==> config.mk <==
export PLATFORM = asap7
export DESIGN_NAME = image_capture_rgb565
export DESIGN_NICKNAME = d
export VERILOG_FILES = /design/src/rtl/image_capture_rgb565.sv
export SDC_FILE = /design/constraint.sdc
export NUM_CORES = 1
export LEC_CHECK = 0
export ABC_CLOCK_PERIOD_IN_PS = 707
export BUFFER_PORTS_ARGS = -buffer_cell BUFx4_ASAP7_75t_R
export CORE_MARGIN = 1.5
export CORE_UTILIZATION = 34
export CORNER = TC
export CTS_CLUSTER_DIAMETER = 5
export DETAILED_ROUTE_END_ITERATION = 7
export GPL_ROUTABILITY_DRIVEN = 1
export PLACE_DENSITY_LB_ADDON = 0.1
export SLEW_MARGIN = 40
export SYNTH_ARGS = -nofsm -noshare
export SYNTH_HDL_FRONTEND = slang
export SYNTH_SLANG_ARGS = --single-unit
==> constraint.sdc <==
# times in ps, capacitances in fF
create_clock -name clk -period 707 [get_ports clk]
set_clock_uncertainty 20 [all_clocks]
set_input_delay 141.4 -clock clk [delete_from_list [all_inputs] [get_ports clk]]
set_output_delay 141.4 -clock clk [all_outputs]
set_load 1 [all_outputs]
==> src/rtl/image_capture_rgb565.sv <==
// ---------------------------------------------------------------------------
// image_capture_rgb565
//   Captures an 8-bit RGB565 camera byte stream into expanded 8/8/8 pixels
//   for the filter pipeline.  Frames are delimited by cam_vsync, lines by
//   cam_href; bytes arrive on single-cycle cam_byte_en strobes.  Optional 2:1
//   decimation in both axes keeps even source columns of even source lines.
//
// Parameters
//   IMG_WIDTH   output frame width in pixels
//   IMG_HEIGHT  output frame height in lines
//   DECIMATE    1 = keep even columns of even lines, 0 = keep every pixel
//
// Ports
//   clk, reset        system clock, synchronous active-high reset
//   cam_vsync         high during frame blanking (already in clk domain)
//   cam_href          line-active qualifier
//   cam_data          camera byte, meaningful only with cam_byte_en
//   cam_byte_en       one-cycle byte strobe
//   red_out, green_out, blue_out   expanded pixel colour (held between pixels)
//   valid_out         pixel qualifier, one cycle after the low byte
//   frame_start       with valid_out on the first pixel of a frame at (0,0)
//   x_out, y_out      output column / line of the current pixel
//   frame_done        one-cycle pulse when vsync rises on a captured frame
//   frame_error       qualifies frame_done: bad line count or bad line
// ---------------------------------------------------------------------------
module image_capture_rgb565 #(
  parameter int IMG_WIDTH  = 320,
  parameter int IMG_HEIGHT = 240,
  parameter bit DECIMATE   = 1'b1
) (
  input  logic       clk,
  input  logic       reset,
  input  logic       cam_vsync,
  input  logic       cam_href,
  input  logic [7:0] cam_data,
  input  logic       cam_byte_en,
  output logic [7:0] red_out,
  output logic [7:0] green_out,
  output logic [7:0] blue_out,
  output logic       valid_out,
  output logic       frame_start,
  output logic [8:0] x_out,
  output logic [7:0] y_out,
  output logic       frame_done,
  output logic       frame_error
);

  // Counters are wider than the output coordinates so oversize source
  // frames saturate into the "dropped" range instead of wrapping back in.
  localparam int CW = 12;
  localparam logic [CW-1:0] WIDTH_C  = CW'(IMG_WIDTH);
  localparam logic [CW-1:0] HEIGHT_C = CW'(IMG_HEIGHT);

  typedef enum logic [1:0] {
    WAIT_SYNC = 2'd0,
    ARMED     = 2'd1,
    LINE      = 2'd2
  } state_t;

  state_t          state, state_next;
  logic            vsync_prev, href_prev;
  logic            phase;          // 0: expecting high byte, 1: low byte
  logic [7:0]      hi_byte;
  logic [CW-1:0]   src_col, src_line;
  logic [CW-1:0]   line_px_cnt;    // pixels emitted on the current line
  logic [CW-1:0]   out_lines;      // kept source lines seen this frame
  logic            err_flag;
  logic            first_pending;  // no pixel emitted yet in this frame

  logic            vsync_fall, vsync_rise, href_fall;
  logic            byte_ok, pixel_done, pixel_kept, pixel_emit;
  logic            line_end, line_kept, line_bad;
  logic [CW-1:0]   x_calc, y_calc;
  logic [15:0]     rgb;

  assign vsync_fall = vsync_prev & ~cam_vsync;
  assign vsync_rise = ~vsync_prev & cam_vsync;
  assign href_fall  = href_prev & ~cam_href;

  // A byte counts only inside an armed frame, on an active line, and never
  // in the same cycle vsync asserts (vsync wins over everything).
  assign byte_ok    = cam_byte_en & cam_href & ~cam_vsync & (state != WAIT_SYNC);
  assign pixel_done = byte_ok & phase;
  assign rgb        = {hi_byte, cam_data};

  assign x_calc     = DECIMATE ? {1'b0, src_col[CW-1:1]}  : src_col;
  assign y_calc     = DECIMATE ? {1'b0, src_line[CW-1:1]} : src_line;
  assign line_kept  = DECIMATE ? ~src_line[0] : 1'b1;
  assign pixel_kept = line_kept & (DECIMATE ? ~src_col[0] : 1'b1);
  assign pixel_emit = pixel_done & pixel_kept & (x_calc < WIDTH_C) & (y_calc < HEIGHT_C);

  // A line ends on href fall; it is bad if a high byte is left dangling or,
  // for an in-range output line, the emitted pixel count is not the width.
  assign line_end   = (state == LINE) & href_fall & ~cam_vsync;
  assign line_bad   = phase | (line_kept & (y_calc < HEIGHT_C) & (line_px_cnt != WIDTH_C));

  // ---- FSM: state register ----
  always_ff @(posedge clk) begin
    if (reset) state <= WAIT_SYNC;
    else       state <= state_next;
  end

  // ---- FSM: next state ----
  // NOTE: every always_comb output gets a default before any branch; a path
  // that leaves it unassigned would infer a latch.
  always_comb begin
    state_next = state;
    if (cam_vsync) begin
      state_next = WAIT_SYNC;
    end else begin
      case (state)
        WAIT_SYNC: if (vsync_fall)               state_next = ARMED;
        ARMED:     if (cam_byte_en && cam_href)  state_next = LINE;
        LINE:      if (href_fall)                state_next = ARMED;
        default:                                 state_next = WAIT_SYNC;
      endcase
    end
  end

  // ---- Datapath, counters and registered outputs ----
  // NOTE: clocked state uses non-blocking assignments only, so every
  // right-hand side here reads the pre-edge value regardless of order.
  always_ff @(posedge clk) begin
    if (reset) begin
      vsync_prev    <= 1'b0;
      href_prev     <= 1'b0;
      phase         <= 1'b0;
      hi_byte       <= '0;
      src_col       <= '0;
      src_line      <= '0;
      line_px_cnt   <= '0;
      out_lines     <= '0;
      err_flag      <= 1'b0;
      first_pending <= 1'b0;
      red_out       <= '0;
      green_out     <= '0;
      blue_out      <= '0;
      valid_out     <= 1'b0;
      frame_start   <= 1'b0;
      x_out         <= '0;
      y_out         <= '0;
      frame_done    <= 1'b0;
      frame_error   <= 1'b0;
    end else begin
      vsync_prev  <= cam_vsync;
      href_prev   <= cam_href;
      valid_out   <= pixel_emit;
      frame_start <= pixel_emit & first_pending & (x_calc == '0) & (y_calc == '0);
      frame_done  <= 1'b0;
      frame_error <= 1'b0;

      if (pixel_emit) begin
        red_out   <= {rgb[15:11], rgb[15:13]};
        green_out <= {rgb[10:5],  rgb[10:9]};
        blue_out  <= {rgb[4:0],   rgb[4:2]};
        x_out     <= x_calc[8:0];
        y_out     <= y_calc[7:0];
      end

      if (cam_vsync) begin
        // Blanking: any half pixel is dropped. A line still open at the
        // rising edge was aborted, which makes the frame erroneous.
        phase    <= 1'b0;
        err_flag <= 1'b0;
        if (vsync_rise && state != WAIT_SYNC) begin
          frame_done  <= 1'b1;
          frame_error <= err_flag | (state == LINE) | (out_lines != HEIGHT_C);
        end
      end else if (vsync_fall) begin
        src_col       <= '0;
        src_line      <= '0;
        line_px_cnt   <= '0;
        out_lines     <= '0;
        phase         <= 1'b0;
        err_flag      <= 1'b0;
        first_pending <= 1'b1;
      end else begin
        if (byte_ok) begin
          if (!phase) begin
            hi_byte <= cam_data;
            phase   <= 1'b1;
          end else begin
            phase   <= 1'b0;
            src_col <= src_col + 1'b1;
          end
        end
        if (pixel_emit) begin
          line_px_cnt   <= line_px_cnt + 1'b1;
          first_pending <= 1'b0;
        end
        if (line_end) begin
          phase       <= 1'b0;
          src_col     <= '0;
          src_line    <= src_line + 1'b1;
          line_px_cnt <= '0;
          if (line_bad)  err_flag  <= 1'b1;
          if (line_kept) out_lines <= out_lines + 1'b1;
        end
      end
    end
  end

endmodule

# [Word level (Yosys, flattened, before mapping)]
# Index checks and enable logic that the tools add are counted.
[classes] mux=20 n_lt_le_gt_ge=2 n_reduce_logical=24 bitwise_logic=29 addsub=4 n_eq_ne=8
[ops] cell="$mux W12" n=12
[ops] cell="$add A12 B1 Y12 const B" n=4
[ops] cell="$logic_not A12 Y1" n=2
[ops] cell="$and A1 B1 Y1" n=18
[ops] cell="$ne A12 B8 Y1 const B" n=1
[ops] cell="$ne A12 B9 Y1 const B" n=1
[ops] cell="$lt A11 B8 Y1 const B" n=1
[ops] cell="$lt A11 B9 Y1 const B" n=1
[ops] cell="$reduce_and A3 Y1" n=3
[ops] cell="$reduce_bool A3 Y1" n=3
[ops] cell="$not A1 Y1" n=8
[ops] cell="$reduce_and A2 Y1" n=4
[ops] cell="$mux W2" n=3
[ops] cell="$ne A2 B2 Y1 const B" n=3
[ops] cell="$pmux W2 S3" n=1
[ops] cell="$reduce_bool A2 Y1" n=3
[ops] cell="$reduce_or A3 Y1" n=2
[ops] cell="$mux W1" n=4
[ops] cell="$reduce_and A4 Y1" n=1
[ops] cell="$reduce_or A2 Y1" n=2
[ops] cell="$reduce_or A4 Y1" n=1
[ops] cell="$or A1 B1 Y1" n=3
[ops] cell="$eq A2 B1 Y1 const B" n=1
[ops] cell="$eq A2 B2 Y1 const B" n=1
[ops] cell="other kinds (3)" n=4
[word_totals] inputBits=13 reg_bits=108 output_inout_bits=45 wordCells=107

# [Longest topological paths before layout]
# Gate-level depths: netlist of the first run.
[depth] ltp_word=10 mapped_depth=8 depth_no_buf=5

# [Least setup slack after synthesis of the first run]
# Ideal clock, no wire load.
[synth_path] path_type="input -> register" start="input port cam_vsync" end="register src_col[11]" arrival_time_ps=369.3 t_required_ps=672.0 cell_stages=7 n_path_buf=2 setup_ps=15.0 setup_slack_ps=302.7 cell_sequence="BUFx6f AO21x2 OR5x1 BUFx6f OR5x1 XOR2x2 AND2x4"
[synth_via] elab_chain_cells=5 elab_cells_between_ends=10 classes_between="2 x mux; 5 x bitwise; 3 x reduce/logical"
[synth_rtl] item="start, declared" line_no="33" rtl="input logic cam_vsync,"
[synth_rtl] item="$not A1 Y1 (no source line) (*)"
[synth_rtl] item="$and A1 B1 Y1 (2 in series)" line_no="82" rtl="assign byte_ok = cam_byte_en & cam_href & ~cam_vsync & (state != WAIT_SYNC);"
[synth_rtl] item="$reduce_bool A3 Y1 (no source line)"
[synth_rtl] item="$reduce_and A3 Y1 (no source line)"
[synth_rtl] item="end signal, assigned" line_no="184" rtl="src_col <= src_col + 1'b1;"
[synth_rtl] item="end, declared" line_no="64" rtl="logic [CW-1:0] src_col, src_line;"
# Every way passes the cells marked *; elsewhere a longest branch is shown, timed or not.
# A chain may end at the register's enable or synchronous reset.

# [Worst setup path after layout of the first run]
[layout_path] start="input port cam_vsync" end="register green_out[6]"
[layout_via] elab_chain_cells=7
[layout_rtl] item="$not A1 Y1 (no source line)"
[layout_rtl] item="$and A1 B1 Y1 (2 in series)" line_no="82"
[layout_rtl] item="$and A1 B1 Y1" line_no="83" rtl="assign pixel_done = byte_ok & phase;"
[layout_rtl] item="$and A1 B1 Y1 (3 in series)" line_no="90" rtl="assign pixel_emit = pixel_done & pixel_kept & (x_calc < WIDTH_C) & (y_calc < HEIGHT_C);"
[layout_rtl] item="end signal, assigned" line_no="154" rtl="green_out <= {rgb[10:5], rgb[10:9]};"
[layout_rtl] item="end, declared" line_no="38" rtl="output logic [7:0] green_out,"
# No other way between the ends.

==> results.md, run 1 <==
* **worst setup margin** 276 ps
* **number of nets still failing antenna checks after routing** 0
* **element type at the critical path end** register
* **post-cts gate resize count** 0
* **sink count of the clock tree** 100
* **H-tree levels** 3
* **adder-cell share of the synthesized area** 0
* **Synth Cell Area** 65.9 um2
* **kind of critical path** in -> reg
* **overall power of the completed layout** 0.293 mW
* **largest fanout on the critical path** 31
* **ranking of synthesized cells by area** DFFHQNx1_ASAP7_75t_R (44%), OA211x2_ASAP7_75t_R (8.5%), NAND2x1_ASAP7_75t_R (6.0%)
* **die footprint** 286 um2
* **post-synthesis xor/xnor area fraction** 0.0487
* **number of hold buffers added after cts** 0
* **synthesis warning total** 1
* **cells along the critical path** BUFx4 > AO21x2 > OR3x1 > NOR3x2 > BUFx3 > NAND2x1 > OA211x2
* **post-synthesis cell type with the largest combined area** DFFHQNx1_ASAP7_75t_R
* **die boundary width** 16.9 um
* **dominant cell by count in the synthesized netlist** DFFHQNx1_ASAP7_75t_R
* **sequential area share after synthesis** 0.443
* **synthesized instance count** 495
* **Fin Setup TNS** 0 ps
* **placer's final routability congestion estimate** 0.529
* **main combinational cell family by area after synthesis** simple AND/OR/NAND/NOR gates
* **Worst EP required** 748 ps
* **die extent in y** 16.9 um
* **cell chosen for the clock root** BUFx4_ASAP7_75t_R
* **worst voltage drop across the vdd grid** 1180 uV
* **Reg2Reg Capture Point** green_out[6]
* **post-route minimum period** 431 ps
* **flop-to-flop setup slack** 291 ps
* **minimum hold slack** 42.8 ps
* **share of cells above drive strength 1** 0.363
* **signal arrival time at the worst endpoint** 472 ps
* **setup repair after global routing missed its margin** false
* **cts bufs inserted** 9
* **Layout area overhead** 13.0%
* **first-pass GRT wire length** 2020 um
* **cell class contributing the biggest share of worst-path delay** simple AND/OR/NAND/NOR gates
* **Core ar.** 191 um2
* **count of final hold-check violations** 0
* **number of setup violations in the final report** 0
* **CTS tree** built
* **Row Count** 51
* **Crit path largest cell delay** 69 ps
* **hold endpoint** src_line[8]
* **dominant synthesized flop cell** DFFHQNx1_ASAP7_75t_R
* **routed via count** 4,254
* **number of primary I/O pins** 58
* **number of iterations in the first detailed-routing pass** 3
* **part of the cycle the worst path needs** 0.609
* **DR vias/cell** 6.68
* **number of buffers added for setup after CTS** 0
* **DRC Markers** 0
* **area share of the largest cell type after synthesis** 0.443
* **total length of routed wires** 1280 um
* **number of buffers and inverters on the critical path** 2
* **final std cell area, no fill** 74.4 um2
* **number of fill cells** 883
* **Max-Cap Viols** 0
* **pin count of the biggest net entering global routing** 47
* **async set or reset register ratio after synthesis** 0
* **number of distinct library cell variants in the gate-level netlist after synthesis** 30
* **number of cells traversed by the worst hold path** 1
* **via count of the first global-routing pass** 3,970
* **transition time of the tightest slew-check pin** 162 ps
* **compound-gate portion of the synthesized area** 0.143
* **normalized max-slew margin** 0.494
* **per-cell routed wire length** 2.01 um
* **number of cells in the finished layout apart from fillers** 637
* **worst slack at placement** 203 ps
* **number of antenna diodes** 0
* **Overall Global Routing Usage** 0.0546
* **flops & latches, synth** 100
* **Syn Area/Cell** 0.133 um2
* **placed wire-length estimate** 913 um
* **hold wc startpoint** src_line[8]
* **power per cell area** 3940 nW/um2
* **cell with the largest stage delay on the worst path** BUFx3_ASAP7_75t_R
* **most common library cells after synthesis** DFFHQNx1_ASAP7_75t_R (100), INVx1_ASAP7_75t_R (59), OA211x2_ASAP7_75t_R (48)
* **Placed Area** 71.9 um2
* **final net count** 544
* **Cells after DPL** 620
* **static power due to leakage** 77.9 nW
* **I/O Buffers** 57
* **startpoint types** input port
* **Max clock buf depth** 2
* **Worst-Skew Late Latency** 67 ps
* **simple-gate share of the synthesized area** 0.282
* **number of DRC violations after detailed-routing iteration 0** 90
* **achievable clock frequency** 2320 MHz
* **number of cell instances on the worst register-to-register path** 6
* **GR Overflow Total** 0
* **startpoint of the most critical register-to-register path** state[1]
* **hold crit path type** reg -> reg
* **clock transition at the registers of the reported paths** 28 ps
* **Post-Syn Nets** 508
* **result of the run** completed
* **max-slew violation total from the final report** 0
* **Final Core Density** 0.390
* **starting density of the core** 0.345
kinds of logic (layout without fill, tap and decap cells):
kind of cell | after synthesis | after routing
flops | 100 | 100
buf+inv | 95 | 135
xor+xnor | 20 | 20
compound gates | 83 | 83
simple gates | 197 | 197
where the power goes:
part / total, mW / switching [mW] / internal (mW)
logic: 0.00812 / 0.00506 / 0.00301
clock network: 0.118 / 0.0588 / 0.0592
registers: 0.167 / 0.000428 / 0.166
total: 0.293 / 0.0643 / 0.229
worst reg2reg max path, stage by stage (launching register included):
cell	delay (ps)
DFFHQNx1_ASAP7_75t_R	85
AO21x2_ASAP7_75t_R	47
OR3x1_ASAP7_75t_R	63
NOR3x2_ASAP7_75t_R	68
BUFx3_ASAP7_75t_R	75
NAND2x1_ASAP7_75t_R	17
OA211x2_ASAP7_75t_R	37
layout by cell type (no fill, tap or decap), types with 5 or more instances in the layout:
cell type,count
DFFHQNx1_ASAP7_75t_R,100
XOR2x2_ASAP7_75t_R,13
AND3x1_ASAP7_75t_R,19
OR5x1_ASAP7_75t_R,10
AND2x2_ASAP7_75t_R,26
AOI21x1_ASAP7_75t_R,8
OR3x1_ASAP7_75t_R,37
NAND2x1_ASAP7_75t_R,45
OA21x2_ASAP7_75t_R,5
AND4x1_ASAP7_75t_R,9
OR2x2_ASAP7_75t_R,13
BUFx4_ASAP7_75t_R,66
OAI21x1_ASAP7_75t_R,13
INVx1_ASAP7_75t_R,59
NOR2x1_ASAP7_75t_R,9
XNOR2x2_ASAP7_75t_R,7
OA211x2_ASAP7_75t_R,48
AND5x1_ASAP7_75t_R,7
OR4x1_ASAP7_75t_R,16
AO21x1_ASAP7_75t_R,7
flip-flops by register name (all words and copies together), names as in the netlist, 2 cells and up:
| name | flops |
|---|---|
| out_lines | 12 |
| red_out | 5 |
| state | 2 |
| hi_byte | 8 |
| blue_out | 5 |
| y_out | 8 |
| x_out | 9 |
| green_out | 6 |
| src_col | 12 |
| src_line | 12 |
| line_px_cnt | 12 |
layer usage:
| metal | wire, um | share of wire | track usage |
|---|---|---|---|
| M2 | 610 | 0.48 | 0.135 |
| M3 | 569 | 0.45 | 0.101 |
| M4 | 69 | 0.054 | 0.0153 |
| M5 | 29 | 0.023 | 0.0145 |
| M6 | 0 | 0 | 0 |
| M7 | 0 | 0 | 0 |
worst max-delay path by stage:
| stage | slack (ps) | cells past startpoint | startpoint | to |
|---|---|---|---|---|
| final | 276 | 7 | cam_vsync | green_out[6] |
| after global routing | 266 | 7 | cam_vsync | green_out[6] |
| after CTS | 227 | 6 | src_line[5] | red_out[3] |
| after detailed placement | 203 | 6 | cam_vsync | blue_out[3] |
| after global placement | 210 | 6 | cam_vsync | red_out[4] |
| after floorplan | 303 | 7 | cam_vsync | src_col[11] |
area by class of cell:
class                           instances  area [um2]  share of cell area
Tap cell                              102        2.97              0.0400
Timing Repair Buffer                   61        6.25              0.0840
Sequential cell                       100        29.2               0.392
Clock buffer                           12        2.00              0.0268
Inverter                               59        2.58              0.0347
Multi-Input combinational cell        300        31.2               0.419
Clock inverter                          3       0.262             0.00353
Note: power is estimated with default switching activity, not from simulation.
==> inputs of run 2 (changes only) <==
- ABC_AREA: not set -> 1
- ABC_CLOCK_PERIOD_IN_PS: 707 -> 390
- clock period: 707 -> 390 ps (I/O delays scaled with it)
==> results.md, run 2 <==
* **placed wire-length estimate** 1000 um
* **startpoint types** register
* **post-synthesis xor/xnor area fraction** 0.00441
* **per-cell routed wire length** 1.80 um
* **number of hold buffers added after cts** 0
* **main combinational cell family by area after synthesis** simple AND/OR/NAND/NOR gates
* **final std cell area, no fill** 82.1 um2
* **max-slew violation total from the final report** 0
* **number of distinct library cell variants in the gate-level netlist after synthesis** 31
* **dominant cell by count in the synthesized netlist** INVx1_ASAP7_75t_R
* **count of final hold-check violations** 0
* **signal arrival time at the worst endpoint** 375 ps
* **final net count** 644
* **setup repair after global routing missed its margin** false
* **area share of the largest cell type after synthesis** 0.400
* **starting density of the core** 0.349
* **sink count of the clock tree** 100
* **number of buffers added for setup after CTS** 0
* **compound-gate portion of the synthesized area** 0.217
* **GR Overflow Total** 0
* **post-synthesis cell type with the largest combined area** DFFHQNx1_ASAP7_75t_R
* **crit path from** src_line[5]
* **ranking of synthesized cells by area** DFFHQNx1_ASAP7_75t_R (40%), AOI21x1_ASAP7_75t_R (10%), INVx1_ASAP7_75t_R (6.2%)
* **number of setup violations in the final report** 0
* **Placed Area** 79.8 um2
* **CTS tree** built
* **die boundary width** 17.6 um
* **most frequent cells in the layout** INVx1_ASAP7_75t_R (104), DFFHQNx1_ASAP7_75t_R (100), BUFx4_ASAP7_75t_R (66)
* **part of the cycle the worst path needs** 0.870
* **routed via count** 4,621
* **Max clock buf depth** 2
* **cts bufs inserted** 9
* **sequential area share after synthesis** 0.400
* **die extent in y** 17.6 um
* **Worst-Skew Late Latency** 69 ps
* **Critical Path Sink** line_px_cnt[0]
* **Reg2Reg Capture Point** line_px_cnt[0]
* **first-pass GRT wire length** 2180 um
* **Layout area overhead** 12.8%
* **number of cell instances on the worst register-to-register path** 8
* **Core ar.** 209 um2
* **die footprint** 311 um2
* **number of nets still failing antenna checks after routing** 0
* **flop-to-flop setup slack** 51 ps
* **I/O Buffers** 57
* **hold crit path type** in -> reg
* **number of fill cells** 1,006
* **Row Count** 53
* **adder-cell share of the synthesized area** 0
* **synthesized instance count** 585
* **Post-Syn Nets** 598
* **share of cells above drive strength 1** 0.222
* **power per cell area** 6240 nW/um2
* **number of iterations in the first detailed-routing pass** 3
* **result of the run** completed
* **kind of critical path** reg -> reg
* **Max-Cap Viols** 0
* **clock transition at the registers of the reported paths** 34 ps
* **startpoint of the most critical register-to-register path** src_line[5]
* **largest fanout on the critical path** 37
* **worst voltage drop across the vdd grid** 1680 uV
* **Worst EP required** 426 ps
* **simple-gate share of the synthesized area** 0.274
* **pin count of the biggest net entering global routing** 43
* **post-route minimum period** 339 ps
* **element type at the critical path end** register
* **number of DRC violations after detailed-routing iteration 0** 69
* **worst slack at placement** 28.6 ps
* **dominant synthesized flop cell** DFFHQNx1_ASAP7_75t_R
* **DR vias/cell** 6.23
* **number of antenna diodes** 0
* **DRC Markers** 0
* **synthesis warning total** 1
* **most common cell after layout, fill and taps aside** INVx1_ASAP7_75t_R
* **placer's final routability congestion estimate** 0.515
* **Synth Cell Area** 72.8 um2
* **Syn Area/Cell** 0.124 um2
* **H-tree levels** 3
* **Fin Setup TNS** 0 ps
* **most common library cells after synthesis** INVx1_ASAP7_75t_R (104), DFFHQNx1_ASAP7_75t_R (100), AOI21x1_ASAP7_75t_R (65)
* **total length of routed wires** 1340 um
* **transition time of the tightest slew-check pin** 155 ps
* **cell chosen for the clock root** BUFx4_ASAP7_75t_R
* **async set or reset register ratio after synthesis** 0
* **post-cts gate resize count** 0
* **via count of the first global-routing pass** 4,480
* **static power due to leakage** 77.1 nW
* **normalized max-slew margin** 0.516
* **worst setup margin** 50.8 ps
* **number of primary I/O pins** 58
* **flops & latches, synth** 100
* **Overall Global Routing Usage** 0.0543
* **achievable clock frequency** 2950 MHz
-- run 2: per-stage QoR --
step           hold WS (ps)  power, mW  cells  utilization
4_1_cts                6.52      0.517    742        0.394
3_3_place_gp           32.1      0.340    726        0.382
6_report               9.66      0.512    742        0.394
2_1_floorplan          31.4      0.333    585            -
3_5_place_dp           32.6      0.339    726        0.382
5_1_grt                5.10      0.526    742        0.394
-- run 2: cells by family (layout without fill, tap and decap cells) --
group,count (synthesis),count (layout)
AO/OA/AOI/OAI,147,147
XOR/XNOR,2,2
buffers and inverters,139,190
flip-flops,100,100
AND/OR/NAND/NOR,197,197
-- run 2: routing by layer --
metal / global-route usage / vias up / routed length (um)
M3: 0.102 / 148 / 590
M7: 0 / - / 0
M2: 0.135 / 2493 / 646
M1: - / 1952 / -
M5: 0.0147 / 0 / 26
M4: 0.0132 / 28 / 74
M6: 0 / 0 / 0
-- run 2: where the power goes --
part	total [mW]	switching [mW]	internal, mW
logic	0.0230	0.0154	0.00755
clock network	0.187	0.121	0.0656
registers	0.302	0.000826	0.302
-- run 2: cell type report --
cell class	instances	area, um2	area share
tap	106	3.09	0.0376
clock inverter	6	1.20	0.0146
sequential	100	29.2	0.355
timing repair buffer	63	6.40	0.0779
inverter	111	5.02	0.0611
multi-input combinational	346	36.1	0.440
clock buffer	10	1.12	0.0137
-- run 2: worst min path at each step --
stage | start | cells after the start | end
finish | cam_vsync | 2 | state[1]
CTS | cam_vsync | 2 | state[1]
global placement | hi_byte[0] | 1 | green_out[5]
floorplan | hi_byte[2] | 1 | green_out[1]
detailed placement | hi_byte[2] | 1 | green_out[1]
global route | cam_vsync | 2 | state[1]
-- run 2: critical path, stage by stage (launching register included) --
cell	delay (ps)
DFFHQNx1_ASAP7_75t_R	76
NOR2x1_ASAP7_75t_R	24
NAND2x1_ASAP7_75t_R	15
NAND2x1_ASAP7_75t_R	24
NOR2x2_ASAP7_75t_R	25
NAND2x2_ASAP7_75t_R	38
INVx4_ASAP7_75t_R	52
NOR2x1_ASAP7_75t_R	21
OA21x2_ASAP7_75t_R	26
==> inputs of run 3 (changes only) <==
- PLACE_DENSITY: not set -> 0.62
- PLACE_DENSITY_LB_ADDON: 0.1 -> not set
==> results.md, run 3 (same netlist as run 2, synthesis figures left out) <==
* **Crit path largest cell delay** 80 ps
* **setup repair after global routing missed its margin** false
* **pin count of the biggest net entering global routing** 38
* **cells along the critical path** NAND2x1 > NOR2x1 > NAND2x1 > NOR2x2 > NAND2x2 > INVx4 > NOR2x1 > OA21x2
* **placer's final routability congestion estimate** 0.509
* **DR vias/cell** 6.27
* **via count of the first global-routing pass** 4,570
* **worst setup margin** 57.2 ps
* **count of final hold-check violations** 0
* **static power due to leakage** 76.9 nW
* **worst voltage drop across the vdd grid** 2030 uV
* **number of buffers and inverters on the critical path** 1
* **Row Count** 53
* **most frequent cells in the layout** INVx1_ASAP7_75t_R (104), DFFHQNx1_ASAP7_75t_R (100), BUFx4_ASAP7_75t_R (66)
* **result of the run** completed
* **largest fanout on the critical path** 37
* **sink count of the clock tree** 100
* **max-slew violation total from the final report** 0
* **clock transition at the registers of the reported paths** 32 ps
* **Worst EP required** 427 ps
* **kind of critical path** reg -> reg
* **startpoint types** register
* **number of buffers added for setup after CTS** 0
* **element type at the critical path end** register
* **hold crit path type** in -> reg
* **cts bufs inserted** 9
* **share of cells above drive strength 1** 0.220
* **GR Overflow Total** 0
* **routed length on M2** 570 um
* **cell chosen for the clock root** BUFx4_ASAP7_75t_R
* **CTS tree** built
* **post-route minimum period** 333 ps
* **Fin Setup TNS** 0 ps
* **starting density of the core** 0.349
* **M4 Routed Length** 78 um
* **routed via count** 4,646
* **number of nets still failing antenna checks after routing** 0
* **die extent in y** 17.6 um
* **Layout area overhead** 12.4%
* **total length of routed wires** 1280 um
* **placed wire-length estimate** 978 um
* **part of the cycle the worst path needs** 0.853
* **most common cell after layout, fill and taps aside** INVx1_ASAP7_75t_R
* **H-tree levels** 3
* **number of DRC violations after detailed-routing iteration 0** 108
* **worst slack at placement** 45.2 ps
* **cell with the largest stage delay on the worst path** DFFHQNx1_ASAP7_75t_R
* **final net count** 643
* **die boundary width** 17.6 um
* **detailed-routed wire length on M3** 604 um
* **DRC Markers** 0
* **number of iterations in the first detailed-routing pass** 4
* **number of primary I/O pins** 58
* **number of antenna diodes** 0
* **number of setup violations in the final report** 0
* **minimum hold slack** 11.2 ps
* **number of fill cells** 1,000
* **post-cts gate resize count** 0
* **die footprint** 311 um2
* **Core ar.** 209 um2
* **Worst-Skew Late Latency** 69 ps
* **first-pass GRT wire length** 2140 um
* **normalized max-slew margin** 0.543
* **Overall Global Routing Usage** 0.0523
* **cell class contributing the biggest share of worst-path delay** simple AND/OR/NAND/NOR gates
* **signal arrival time at the worst endpoint** 370 ps
* **power per cell area** 6240 nW/um2
* **Max clock buf depth** 2
* **achievable clock frequency** 3000 MHz
* **Max-Cap Viols** 0
* **I/O Buffers** 57
* **per-cell routed wire length** 1.73 um
* **transition time of the tightest slew-check pin** 146 ps
* **number of hold buffers added after cts** 0
==> run 3: cell types whose count changed in the layout (fill, tap and decap cells not counted), sizes merged <==
cell	before	now
INV	115	116
BUF	73	72
CKINVDC	2	1
==> run 3: path summary, 6_finish.rpt <==
kind              slack, ps             end         from  cells after the start
setup reg to reg         57  line_px_cnt[0]  src_line[0]                      8
setup / recovery         57  line_px_cnt[0]  src_line[0]                      8
hold reg to reg          26      red_out[6]   hi_byte[6]                      1
hold / removal           11        state[1]    cam_vsync                      2
==> run 3: where the power goes <==
part	internal, mW	leakage [nW]	switching [mW]	total, mW
clock network	0.0653	2.40	0.119	0.185
registers	0.302	21.9	0.000844	0.302
logic	0.00751	52.6	0.0154	0.0229
==> run 3: layout make-up <==
cell class / count / area (um2) / share of cell area
repair buffers: 62 / 6.31 / 0.0772
well taps: 106 / 3.09 / 0.0378
clock buffers: 10 / 1.12 / 0.0137
inverters: 111 / 5.02 / 0.0613
clock inverters: 6 / 0.977 / 0.0119
flip-flops and latches: 100 / 29.2 / 0.356
multi-input cells: 346 / 36.1 / 0.442
==> run 3: routing by layer <==
layer / up-vias / share of wire / GRT usage
M7: - / 0 / 0
M6: 0 / 0 / 0
M5: 0 / 0.022 / 0.0123
M4: 33 / 0.061 / 0.0192
M3: 141 / 0.47 / 0.101
M2: 2522 / 0.44 / 0.122
M1: 1950 / - / -
==> run 3: per-stage QoR <==
step                      utilization  std cells  area, um2  total power [mW]
final                           0.392        741       81.8             0.510
after global routing            0.392        741       81.8             0.524
after detailed placement        0.382        725       79.7             0.339
after global placement          0.382        725       79.7             0.339
after floorplan                     -        585       72.8             0.333
after CTS                       0.392        741       81.8             0.514
